File: src/rtl/traffic_pkg.sv
// -----------------------------------------------------------------------------
// traffic_pkg
// Shared constants for the intersection controller front-end: sensor bit
// indices on the controller's sensors[4:0] bus and the default mask that
// selects latched call channels versus level presence channels.
// -----------------------------------------------------------------------------
package traffic_pkg;

    localparam int SENSOR_COUNT = 5;

    // Bit positions on the sensors bus.
    localparam int SENS_LEFT_MAIN     = 0;
    localparam int SENS_LEFT_CROSS    = 1;
    localparam int SENS_TRAFFIC_CROSS = 2;
    localparam int SENS_WALK_MAIN     = 3;
    localparam int SENS_WALK_CROSS    = 4;

    typedef logic [SENSOR_COUNT-1:0] sensor_vec_t;

    // 1 = latched call (button), 0 = level presence (loop detector).
    // Only the cross-traffic loop is a level channel.
    localparam sensor_vec_t DEFAULT_LATCH_MASK = sensor_vec_t'(
        (1 << SENS_LEFT_MAIN)  | (1 << SENS_LEFT_CROSS) |
        (1 << SENS_WALK_MAIN)  | (1 << SENS_WALK_CROSS));

endpackage : traffic_pkg

File: src/rtl/debounce_chan.sv
// -----------------------------------------------------------------------------
// debounce_chan
// One sensor channel: two-flop synchronizer, stability counter, debounced
// level flop and a one-cycle pulse on each accepted rising transition.
//
// Ports
//   clk           system clock
//   reset         synchronous, active-high reset
//   raw_i         unsynchronized raw input
//   stable_o      debounced level (registered)
//   stable_next_o value stable_o takes at the coming edge (lets the parent
//                 register derived state on the same edge)
//   press_pulse_o one-cycle pulse on each debounced 0->1 transition
// -----------------------------------------------------------------------------
module debounce_chan #(
    parameter int DEBOUNCE_CYCLES = 500000,
    parameter int CNT_W           = 19
) (
    input  logic clk,
    input  logic reset,
    input  logic raw_i,
    output logic stable_o,
    output logic stable_next_o,
    output logic press_pulse_o
);

    localparam logic [CNT_W-1:0] CNT_LAST = CNT_W'(DEBOUNCE_CYCLES - 1);

    logic             sync1_q;
    logic             sync2_q;
    logic             stable_q;
    logic             stable_d;
    logic [CNT_W-1:0] cnt_q;
    logic [CNT_W-1:0] cnt_d;
    logic             press_q;
    logic             press_d;

    // The counter only runs while the synchronized input disagrees with the
    // accepted level; any return to agreement restarts it, so glitches shorter
    // than DEBOUNCE_CYCLES never reach stable_q and cnt never passes CNT_LAST.
    always_comb begin
        // NOTE: every output of this block gets a default first so no path
        // leaves a variable unassigned, which would infer a latch.
        cnt_d    = cnt_q;
        stable_d = stable_q;
        if (sync2_q == stable_q) begin
            cnt_d = '0;
        end else if (cnt_q == CNT_LAST) begin
            stable_d = sync2_q;
            cnt_d    = '0;
        end else begin
            cnt_d = cnt_q + 1'b1;
        end
        press_d = stable_d & ~stable_q;
    end

    // NOTE: state registers use non-blocking assignments so every flop samples
    // pre-edge values, regardless of statement order.
    always_ff @(posedge clk) begin
        if (reset) begin
            sync1_q  <= 1'b0;
            sync2_q  <= 1'b0;
            stable_q <= 1'b0;
            cnt_q    <= '0;
            press_q  <= 1'b0;
        end else begin
            sync1_q  <= raw_i;
            sync2_q  <= sync1_q;
            stable_q <= stable_d;
            cnt_q    <= cnt_d;
            press_q  <= press_d;
        end
    end

    assign stable_o      = stable_q;
    assign stable_next_o = stable_d;
    assign press_pulse_o = press_q;

endmodule : debounce_chan

File: src/rtl/sensor_conditioner.sv
// -----------------------------------------------------------------------------
// sensor_conditioner
// Conditions raw push-button and loop-sensor inputs into clean requests for
// the intersection controller. Every channel is synchronized and debounced;
// call channels hold their request until the controller acknowledges service,
// presence channels follow the debounced level.
//
// Ports
//   clk          system clock (50 MHz)
//   reset        synchronous, active-high reset
//   raw_sensors  unsynchronized button/loop inputs, active-high
//   clear        per-channel service acknowledge, one-cycle pulse
//   sensors      conditioned requests (bit map in traffic_pkg)
//   stable       debounced level per channel
//   press_pulse  one-cycle pulse on each debounced 0->1 transition
// -----------------------------------------------------------------------------
module sensor_conditioner
    import traffic_pkg::*;
#(
    parameter int          N               = SENSOR_COUNT,
    parameter int          DEBOUNCE_CYCLES = 500000,
    parameter int          CNT_W           = 19,
    parameter logic [N-1:0] LATCH_MASK     = DEFAULT_LATCH_MASK
) (
    input  logic         clk,
    input  logic         reset,
    input  logic [N-1:0] raw_sensors,
    input  logic [N-1:0] clear,
    output logic [N-1:0] sensors,
    output logic [N-1:0] stable,
    output logic [N-1:0] press_pulse
);

    logic [N-1:0] stable_next;
    logic [N-1:0] rise;
    logic [N-1:0] sensors_q;
    logic [N-1:0] sensors_d;

    for (genvar gi = 0; gi < N; gi++) begin : g_chan
        debounce_chan #(
            .DEBOUNCE_CYCLES (DEBOUNCE_CYCLES),
            .CNT_W           (CNT_W)
        ) u_debounce_chan (
            .clk           (clk),
            .reset         (reset),
            .raw_i         (raw_sensors[gi]),
            .stable_o      (stable[gi]),
            .stable_next_o (stable_next[gi]),
            .press_pulse_o (press_pulse[gi])
        );
    end

    // Rising debounced edge happening at the coming clock edge.
    assign rise = stable_next & ~stable;

    // Latched channels: a set event wins over a simultaneous clear, and only a
    // fresh rising edge sets, so a button held across its clear stays cleared.
    // Level channels register the next debounced level, which keeps them
    // cycle-aligned with stable and ignores clear.
    always_comb begin
        sensors_d = ((rise | (sensors_q & ~clear)) &  LATCH_MASK)
                  | (stable_next                   & ~LATCH_MASK);
    end

    always_ff @(posedge clk) begin
        if (reset) begin
            sensors_q <= '0;
        end else begin
            sensors_q <= sensors_d;
        end
    end

    assign sensors = sensors_q;

endmodule : sensor_conditioner
File: config.mk
export PLATFORM = ihp-sg13g2
export DESIGN_NAME = sensor_conditioner
export DESIGN_NICKNAME = d
export VERILOG_FILES = /design/src/rtl/traffic_pkg.sv /design/src/rtl/debounce_chan.sv /design/src/rtl/sensor_conditioner.sv
export SDC_FILE = /design/constraint.sdc
export NUM_CORES = 1
export LEC_CHECK = 0
export ABC_AREA = 1
export BUFFER_PORTS_ARGS = -buffer_cell sg13g2_buf_2
export CORE_ASPECT_RATIO = 0.7
export CORE_MARGIN = 18
export CORE_UTILIZATION = 65
export CTS_CLUSTER_DIAMETER = 40
export DETAILED_ROUTE_END_ITERATION = 8
export PLACE_DENSITY = 0.93
export SETUP_SLACK_MARGIN = 0.4
export SYNTH_ARGS = -nofsm -noshare
export SYNTH_HDL_FRONTEND = slang
export SYNTH_HIERARCHICAL = 1
export SYNTH_SLANG_ARGS = --single-unit
File: constraint.sdc
create_clock -name clk -period 3.4 [get_ports clk]
set_input_delay 0.34 -clock clk [delete_from_list [all_inputs] [get_ports clk]]
set_output_delay 0.34 -clock clk [all_outputs]
set_load 0.1 [all_outputs]
# After elaboration in Yosys (flattened, before gate mapping)
# Cells that the tools add are included.
# totals
output_inout_bits	15
ff_bits	120
input_bits	12
# classes
n_addsub	5
reduce_logical	5
n_eq_ne	10
bitwise_logic	16
n_mux	10
# op_table
operator	n
$add 19x1->19 const B	5
$eq 19x19->1 const B	5
$reduce_or 3->1	5
$and 5x5->5	2
$mux 1	10
$not 5->5	2
$and 1x1->1	5
$eq 1x1->1	5
$not 1->1	5
$or 5x3->5	1
$or 5x5->5	1

# Logic depth before layout (Yosys ltp)
# Gate-level depths: netlist of the first run.
# logic_depth
depth_word	6
mapped_depth	10
depth_no_buf	10

# By module
# Netlist of the first run, hierarchy kept.
# by_module_without_submodules
module	seq_area_each_um2	cells_per_inst	area_each_um2	n_inst
debounce_chan	1126.7	114	1897.9	5
sensor_conditioner	244.9	27	479.0	1

# Least setup slack after synthesis of the first run
# OpenSTA, ideal clock, no wires.
# synth_timing
kind	flip-flop to flip-flop
from	reg g_chan[0].u_debounce_chan.cnt_q[1]
to	reg g_chan[0].u_debounce_chan.cnt_q[18]
setup_time_ns	0.119
arrival_time_ns	1.331
slack_ns	1.950
path_stages_with_launch	10
path_cell_list	dfrbpq_1 > nand3_1 > nor3_2 > nand4_1 > nor3_2 > nand4_1 > nor3_2 > nand3_1 > nand2b_2 > nor2b_2
# synth_via
elab_chain_len	2
word_cells_on_any_way	3
classes_between	1 x add/sub; 1 x eq/ne; 1 x reduce/logical
# synth_rtl
element	line_no	rtl
start: declaration	debounce_chan.sv:33	logic [CNT_W-1:0] cnt_q;
start signal: assignment	debounce_chan.sv:70	cnt_q <= cnt_d;
parallel branches: the longest is 2 deep, another holds $add 19x1->19	-	
# Parallel ways; which one is timed is not known.
# A chain may end at the register's enable or synchronous reset.

# Final worst setup path of the first run
# layout_timing
from	reg g_chan[1].u_debounce_chan.cnt_q[0]
to	reg g_chan[1].u_debounce_chan.cnt_q[18]
# layout_via
elab_chain_len	2
word_cells_on_any_way	3
classes_between	1 x add/sub; 1 x eq/ne; 1 x reduce/logical
# layout_rtl
element	line_no
start: declaration	debounce_chan.sv:33
start signal: assignment	debounce_chan.sv:70
parallel branches: the longest is 2 deep, another holds $add 19x1->19	-
# Parallel ways; which one is timed is not known.

==> flow_summary_export.csv, run 1 <==
group,metric,value,unit
sta,layout_setup_ws,1.44,ns
power,pwr-share-seq,0.491,
cts,ctsResizeCount,0,
cells_and_area,drive_gt1_frac,0.173,
cts,clk_path_buf_depth,3,
setup_path,cp_cell_sequence,"nand3_1 -> nor3_2 -> nand4_1 -> nor3_2 -> nand4_1 -> nor3_2 -> nand3_1 -> nand2b_2 -> nor2b_2",
synthesis,ys_warn_count,8,
synthesis,synthesis.area,0.00997,mm²
synthesis,synthXorXnorAreaFrac,0,
cts,cts_setup_buffers,0,
floorplanning,die_x,184,µm
cts,h-tree-depth,5,
floorplanning,die_area,0.0257,mm²
cts,cts_root_buf,"buf_8",
global_route,grt_max_degree,17,
synthesis,synth_mux_area_frac,0,
drt,via_per_inst,5.58,
setup_path,crit_path_frequent_cell,"nor3_2",
flow_run,max-cap-violations,0,
synthesis,ys_types,24,
placement,dp_hpwl,10500,µm
setup_path,cp-end-kind,"register",
cts,cts.reportedPaths.clkPinSlew,0.02,ns
synthesis,yosysTopAreaCell,"dfrbpq_1",
drt,dr_total_vias,4478,
power,p_leak,248,nW
global_route,grt_first_pass_wirelength,27500,µm
cts,cts_tree,"built",
sta,setup_violations,0,
setup_path,cp.arrival,2.20,ns
min_path,min_path_type,"input pin to register",
power,p_sw,0.586,mW
sta,period_share,0.577,
global_route,antenna_found_initial,0,
floorplanning,core,0.0150,mm²
synthesis,synth-main-ff-cell,"dfrbpq_1",
synthesis,yosys.area_share.simple,0.335,
power,p_sw_frac,0.150,
synthesis,synth-seq-cells,120,
drt,drt-initial-drc-count,306,
sta,rsz0062_at_grt,"no",
setup_path,critPathMaxStageDelay,0.29,ns
global_route,grt_use_total,0.0914,
sta,hold_viol_final,0,
global_route,grt_pass1_vias,4533,
floorplanning,boundaryPins,27,
cells_and_area,antenna_cells,0,
setup_path,critPathKind,"register to register",
placement,pre_cts_ws,1.65,ns
power,combinationalPowerShare,0.010,
global_route,overflow,0,
setup_path,cp-startpoint,"g_chan[1].u_debounce_chan/cnt_q[0]",
sta,drv_fanout,1,
sta,hold_slack,0.132,ns
min_path,min_from,"raw_sensors[4]",
setup_path,crit_required,3.64,ns
synthesis,yosysMostFrequentCell,"dfrbpq_1",
sta,fin_skew,0.00771,ns
drt,first_pass_iters,5,
floorplanning,die_h,140,µm
sta,relSlewSlack,0.889,
sta,finalCriticalPeriod,1.96,ns
power,pwr-share-clk,0.498,
run_status,status,"finished, violations left",
run_status,failed_checks,"max-fanout violations",
cts,clock_sinks,120,
floorplanning,nWellTaps,0,
setup_path,timing.rr.start,"g_chan[1].u_debounce_chan/cnt_q[0]",
synthesis,synth_compound_area_frac,0.0195,
synthesis,netlist_top_cells_count,"120 x dfrbpq_1, 100 x nor2_1, 90 x nor3_1, 75 x inv_1, 45 x nand2_1",
floorplanning,start_util,0.663,
drt,finalWirelength,16400,µm
sta,worst_pin_slew,0.279,ns
power,ir_drop,3.30,mV
setup_path,start_kind,"register",
cts,cts_buffers,49,
cts,clk_latency,0.36,ns
synthesis,syn_inst,597,
sta,fin_tns_setup,0,ns
cells_and_area,finalCoreUtilization,0.840,
sta,fmaxAchievable,0.510,GHz
synthesis,synth_comb_area_leader,"simple AND/OR/NAND/NOR gates",
synthesis,synth_seq_area_share,0.590,
power,p_per_area,310,mW/mm²
synthesis,synth_top_cells_by_area,"dfrbpq_1 59%, nor3_1 8.2%, nor2_1 7.3%, inv_1 4.1%, nand2_1 3.3%",
power,intPower,3.33,mW
cells_and_area,area_growth,26.8,%
setup_path,cp_slowest_cell,"nand4_1",
placement,place_congestion,0.458,
sta,slew_violations,0,
placement,io_buffers,25,
synthesis,syn_avg_cell_area,16.7,µm²
drt,drc,0,
setup_path,crit_fanout,4,
floorplanning,rows,27,
synthesis,post-synth-top-area-fraction,0.590,
drt,ant_nets,0,
cells_and_area,postLayoutCellArea,0.0126,mm²
cts,cts_hold_buf,0,
placement,placed_area,0.0111,mm²
drt,wl_per_cell,20.5,µm
cells_and_area,num-nets-final,808,
## metrics by stage
stage | total power [mW] | instances
final | 3.91 | 802
after global routing | 4.02 | 802
after CTS | 3.93 | 802
after detailed placement | 1.97 | 745
after global placement | 1.97 | 745
after floorplan | 1.96 | 711
## area by class of cell
type / count / area, µm²
Multi-Input combinational cell: 383 / 3530
Clock buffer: 49 / 1500
Clock inverter: 8 / 43.5
Tie cell: 120 / 871
Timing Repair Buffer: 39 / 328
Inverter: 83 / 481
Fill cell: 495 / 2400
Sequential cell: 120 / 5880
## flip-flops by register name (all words and copies together), names as in the netlist
name                                  cells
g_chan.u_debounce_chan/cnt_q             95
g_chan.u_debounce_chan/press_pulse_o      5
g_chan.u_debounce_chan/stable_o           5
g_chan.u_debounce_chan/sync1_q            5
g_chan.u_debounce_chan/sync2_q            5
sensors                                   5
## layout by cell type (no fill, tap or decap)
master	instances
a21oi_1	10
buf_8	33
tiehi	120
nor2_1	100
nor3_1	90
or2_1	5
nor3_2	15
o21ai_1	5
inv_1	83
buf_16	16
a21oi_2	4
buf_1	14
nand2b_2	5
nand2_1	45
nor2_2	10
nand2b_1	5
nor4_1	10
nor2b_1	21
nand3_1	10
nand4_1	20
nand2_2	13
buf_2	25
nor2b_2	10
dfrbpq_1	120
inv_2	4
and4_1	5
inv_4	4
## path summary, 6_finish.rpt
check                                        endpoint  slack, ns  cells past startpoint
setup / recovery  g_chan[1].u_debounce_chan/cnt_q[18]       1.44                      9
hold / removal      g_chan[4].u_debounce_chan/sync1_q       0.13                      2
setup reg to reg  g_chan[1].u_debounce_chan/cnt_q[18]       1.44                      9
hold reg to reg     g_chan[0].u_debounce_chan/sync2_q       0.26                      1
## metal layers
metal	wire, µm	part of all wire	track usage	vias up
Metal5	25	0.0015	0	-
Metal4	811	0.049	0.00493	4
Metal3	6150	0.37	0.123	143
Metal2	9460	0.58	0.253	2003
Metal1	-	-	-	2328
## power groups by stage
| stage | clock [mW] | combinational, mW | sequential [mW] |
|---|---|---|---|
| global placement | 0 | 0.0346 | 1.94 |
| global route | 2.05 | 0.0459 | 1.92 |
| floorplan | 0 | 0.0237 | 1.94 |
| CTS | 1.97 | 0.0363 | 1.92 |
| finish | 1.95 | 0.0400 | 1.92 |
| detailed placement | 0 | 0.0355 | 1.94 |
## worst max-delay path, delay by kind of cell, from the launching register on
kind	cells	cell delay (ns)
flops	1	0.22
simple gates	9	1.63
## logic make-up (layout without fill, tap and decap cells)
kind of cell | after synthesis | after routing
flops | 120 | 120
simple gates | 364 | 364
buf+inv | 88 | 179
other cells | 6 | 120
compound gates | 19 | 19
(Power assumes the default switching activity.)
==> run 2, diff against run 1 <==
Settings changed: CORE_UTILIZATION 65 to 60, PLACE_DENSITY 0.93 to 0.87.
Clock period 3.4 ns to 1.9 ns, I/O delays scaled along.
==> run 2 against run 1 <==
  * The flow still finishes with violations (max-fanout violations)
  * Sequential share of layout area decreased by 5.3 points
  * Non-clock buffer count increased by 156
  * Combinational power increased to 2.7 times the previous value
  * Utilization increased by 4.0 points
  * Largest cell class unchanged
  * Highest routed layer unchanged
  * Cell count increased by 19%
==> flow_summary_export.csv, run 2 (synthesis gave the netlist of run 1 again) <==
group,metric,value,unit
run_status,status,"finished, violations left",
run_status,failed_checks,"max-fanout violations",
drt,drt-initial-drc-count,796,
cts,cts_tree,"built",
setup_path,r2r-end,"g_chan[2].u_debounce_chan/cnt_q[18]",
global_route,grt_first_pass_wirelength,35000,µm
min_path,min_path_cells,4,
power,ir_drop,5.41,mV
sta,fin_skew,0.0138,ns
floorplanning,die_area,0.0273,mm²
global_route,grt_max_degree,17,
power,pwr-share-seq,0.478,
sta,hold_viol_final,0,
cells_and_area,fin_cells,958,
flow_run,max-cap-violations,0,
global_route,grt.metal4_usage,0.0118,
drt,dr_total_vias,6355,
cts,clk_path_buf_depth,3,
setup_path,cp.arrival,2.12,ns
cts,cts_root_buf,"buf_8",
cts,h-tree-depth,5,
sta,hold_slack,0.0422,ns
global_route,busiest_layer,"Metal2",
power,pwr-share-clk,0.507,
floorplanning,start_util,0.613,
sta,period_share,0.985,
power,combinationalPowerShare,0.015,
cells_and_area,num-nets-final,964,
power,p_per_area,504,mW/mm²
setup_path,start_kind,"register",
sta,drv_fanout,1,
drt,ant_nets,0,
sta,finalCriticalPeriod,1.87,ns
cells_and_area,final_common_cell,"buf_1",
drt,wl_per_cell,31.5,µm
cells_and_area,antenna_cells,0,
cells_and_area,regMostFlops,"g_chan.u_debounce_chan/cnt_q",
global_route,overflow,0,
drt,via_per_inst,6.63,
global_route,grt_pass1_vias,5234,
placement,dp_hpwl,11200,µm
setup_path,cp-end-kind,"register",
sta,fmaxAchievable,0.534,GHz
floorplanning,rows,28,
power,p_sw_frac,0.171,
cts,cts.reportedPaths.clkPinSlew,0.03,ns
global_route,metal3_usage,0.140,
min_path,min_path_type,"input pin to register",
drt,first_pass_iters,5,
floorplanning,die_h,144,µm
floorplanning,boundaryPins,27,
setup_path,crit_required,2.15,ns
setup_path,timing.rr.start,"g_chan[2].u_debounce_chan/cnt_q[2]",
placement,dp_cells,746,
global_route,antenna_found_initial,0,
cells_and_area,fill_cells,397,
power,p_leak,262,nW
setup_path,critPathKind,"register to register",
cells_and_area,largest_reg_flops,95,
setup_path,r2r_setup_slack,0.03,ns
cts,clock_sinks,120,
setup_path,r2r_cells,11,
sta,rsz0062_at_grt,"yes",
sta,slew_violations,0,
cells_and_area,drive_gt1_frac,0.261,
sta,worst_pin_slew,0.258,ns
cells_and_area,area_growth,43.5,%
drt,finalWirelength,30200,µm
cts,cts_buffers,49,
sta,fin_tns_setup,0,ns
power,intPower,5.97,mW
setup_path,crit_fanout,3,
global_route,metal2_usage,0.329,
global_route,grt_use_total,0.113,
placement,place_congestion,0.445,
floorplanning,core,0.0163,mm²
sta,relSlewSlack,0.897,
power,p_sw,1.23,mW
floorplanning,die_x,190,µm
sta,setup_violations,0,
floorplanning,nWellTaps,0,
placement,io_buffers,25,
setup_path,cp-endpoint,"g_chan[2].u_debounce_chan/cnt_q[18]",
cts,clk_latency,0.38,ns
cells_and_area,layout_common_cells,"125 x buf_1, 120 x tiehi, 109 x dfrbpq_1",
setup_path,cp-startpoint,"g_chan[2].u_debounce_chan/cnt_q[2]",
drt,drc,0,
[run 2: layout make-up]
type / count / area, µm² / area share
clock inverters: 8 / 43.5 / 0.00304
tie cells: 120 / 871 / 0.0609
multi-input cells: 383 / 3840 / 0.268
repair buffers: 195 / 1650 / 0.115
clock buffers: 49 / 1500 / 0.105
flip-flops and latches: 120 / 5900 / 0.412
inverters: 83 / 501 / 0.0350
[run 2: worst min-delay path by stage]
stage,from,end
6_report,clear[4],sensors[4]
5_1_grt,clear[1],sensors[1]
4_1_cts,clear[0],sensors[0]
3_5_place_dp,g_chan[0].u_debounce_chan/sync1_q,g_chan[0].u_debounce_chan/sync2_q
3_3_place_gp,g_chan[0].u_debounce_chan/sync1_q,g_chan[0].u_debounce_chan/sync2_q
2_1_floorplan,reset,sensors[0]
[run 2: power groups by stage]
| stage | Sequential, mW | Combinational [mW] | Clock, mW |
|---|---|---|---|
| 2_1_floorplan | 3.47 | 0.0423 | 0 |
| 3_3_place_gp | 3.47 | 0.0621 | 0 |
| 3_5_place_dp | 3.47 | 0.0640 | 0 |
| 4_1_cts | 3.44 | 0.0753 | 3.50 |
| 5_1_grt | 3.44 | 0.116 | 3.77 |
| 6_report | 3.44 | 0.108 | 3.65 |
[run 2: metal layers]
metal   vias to the layer above  wire length, µm  share of wire
Metal5                        -               39         0.0013
Metal4                       18             5250           0.17
Metal3                      685            10200           0.34
Metal2                     3007            14700           0.49
Metal1                     2645                -              -
[run 2: through the flow]
stage	util	setup WS, ns	total power [mW]	cell area [µm²]
after global routing	0.880	-0.0832	7.33	14300
after CTS	0.830	0.389	7.02	13500
after detailed placement	0.682	0.143	3.53	11100
final	0.880	0.0281	7.20	14300
after global placement	0.682	0.269	3.53	11100
after floorplan	-	0.450	3.51	10800
[run 2: worst max-delay path, cell delays in order (launching register included)]
cell	delay (ns)
dfrbpq_1	0.21
nand3_1	0.18
nor3_2	0.18
nand4_1	0.23
nor3_2	0.14
nand4_1	0.12
buf_2	0.12
nor3_2	0.12
buf_2	0.12
nand4_1	0.15
nand2_1	0.14
nor2b_2	0.05
[run 2: timing repair]
action                                  CTS  global route
pin swaps                                37            60
setup buffers                            95            53
endpoints found under the setup margin   28            90
hold buffers                              6             1
gates cloned                              0             0
resized for setup                        18            92
hold endpoints to repair                  7             1
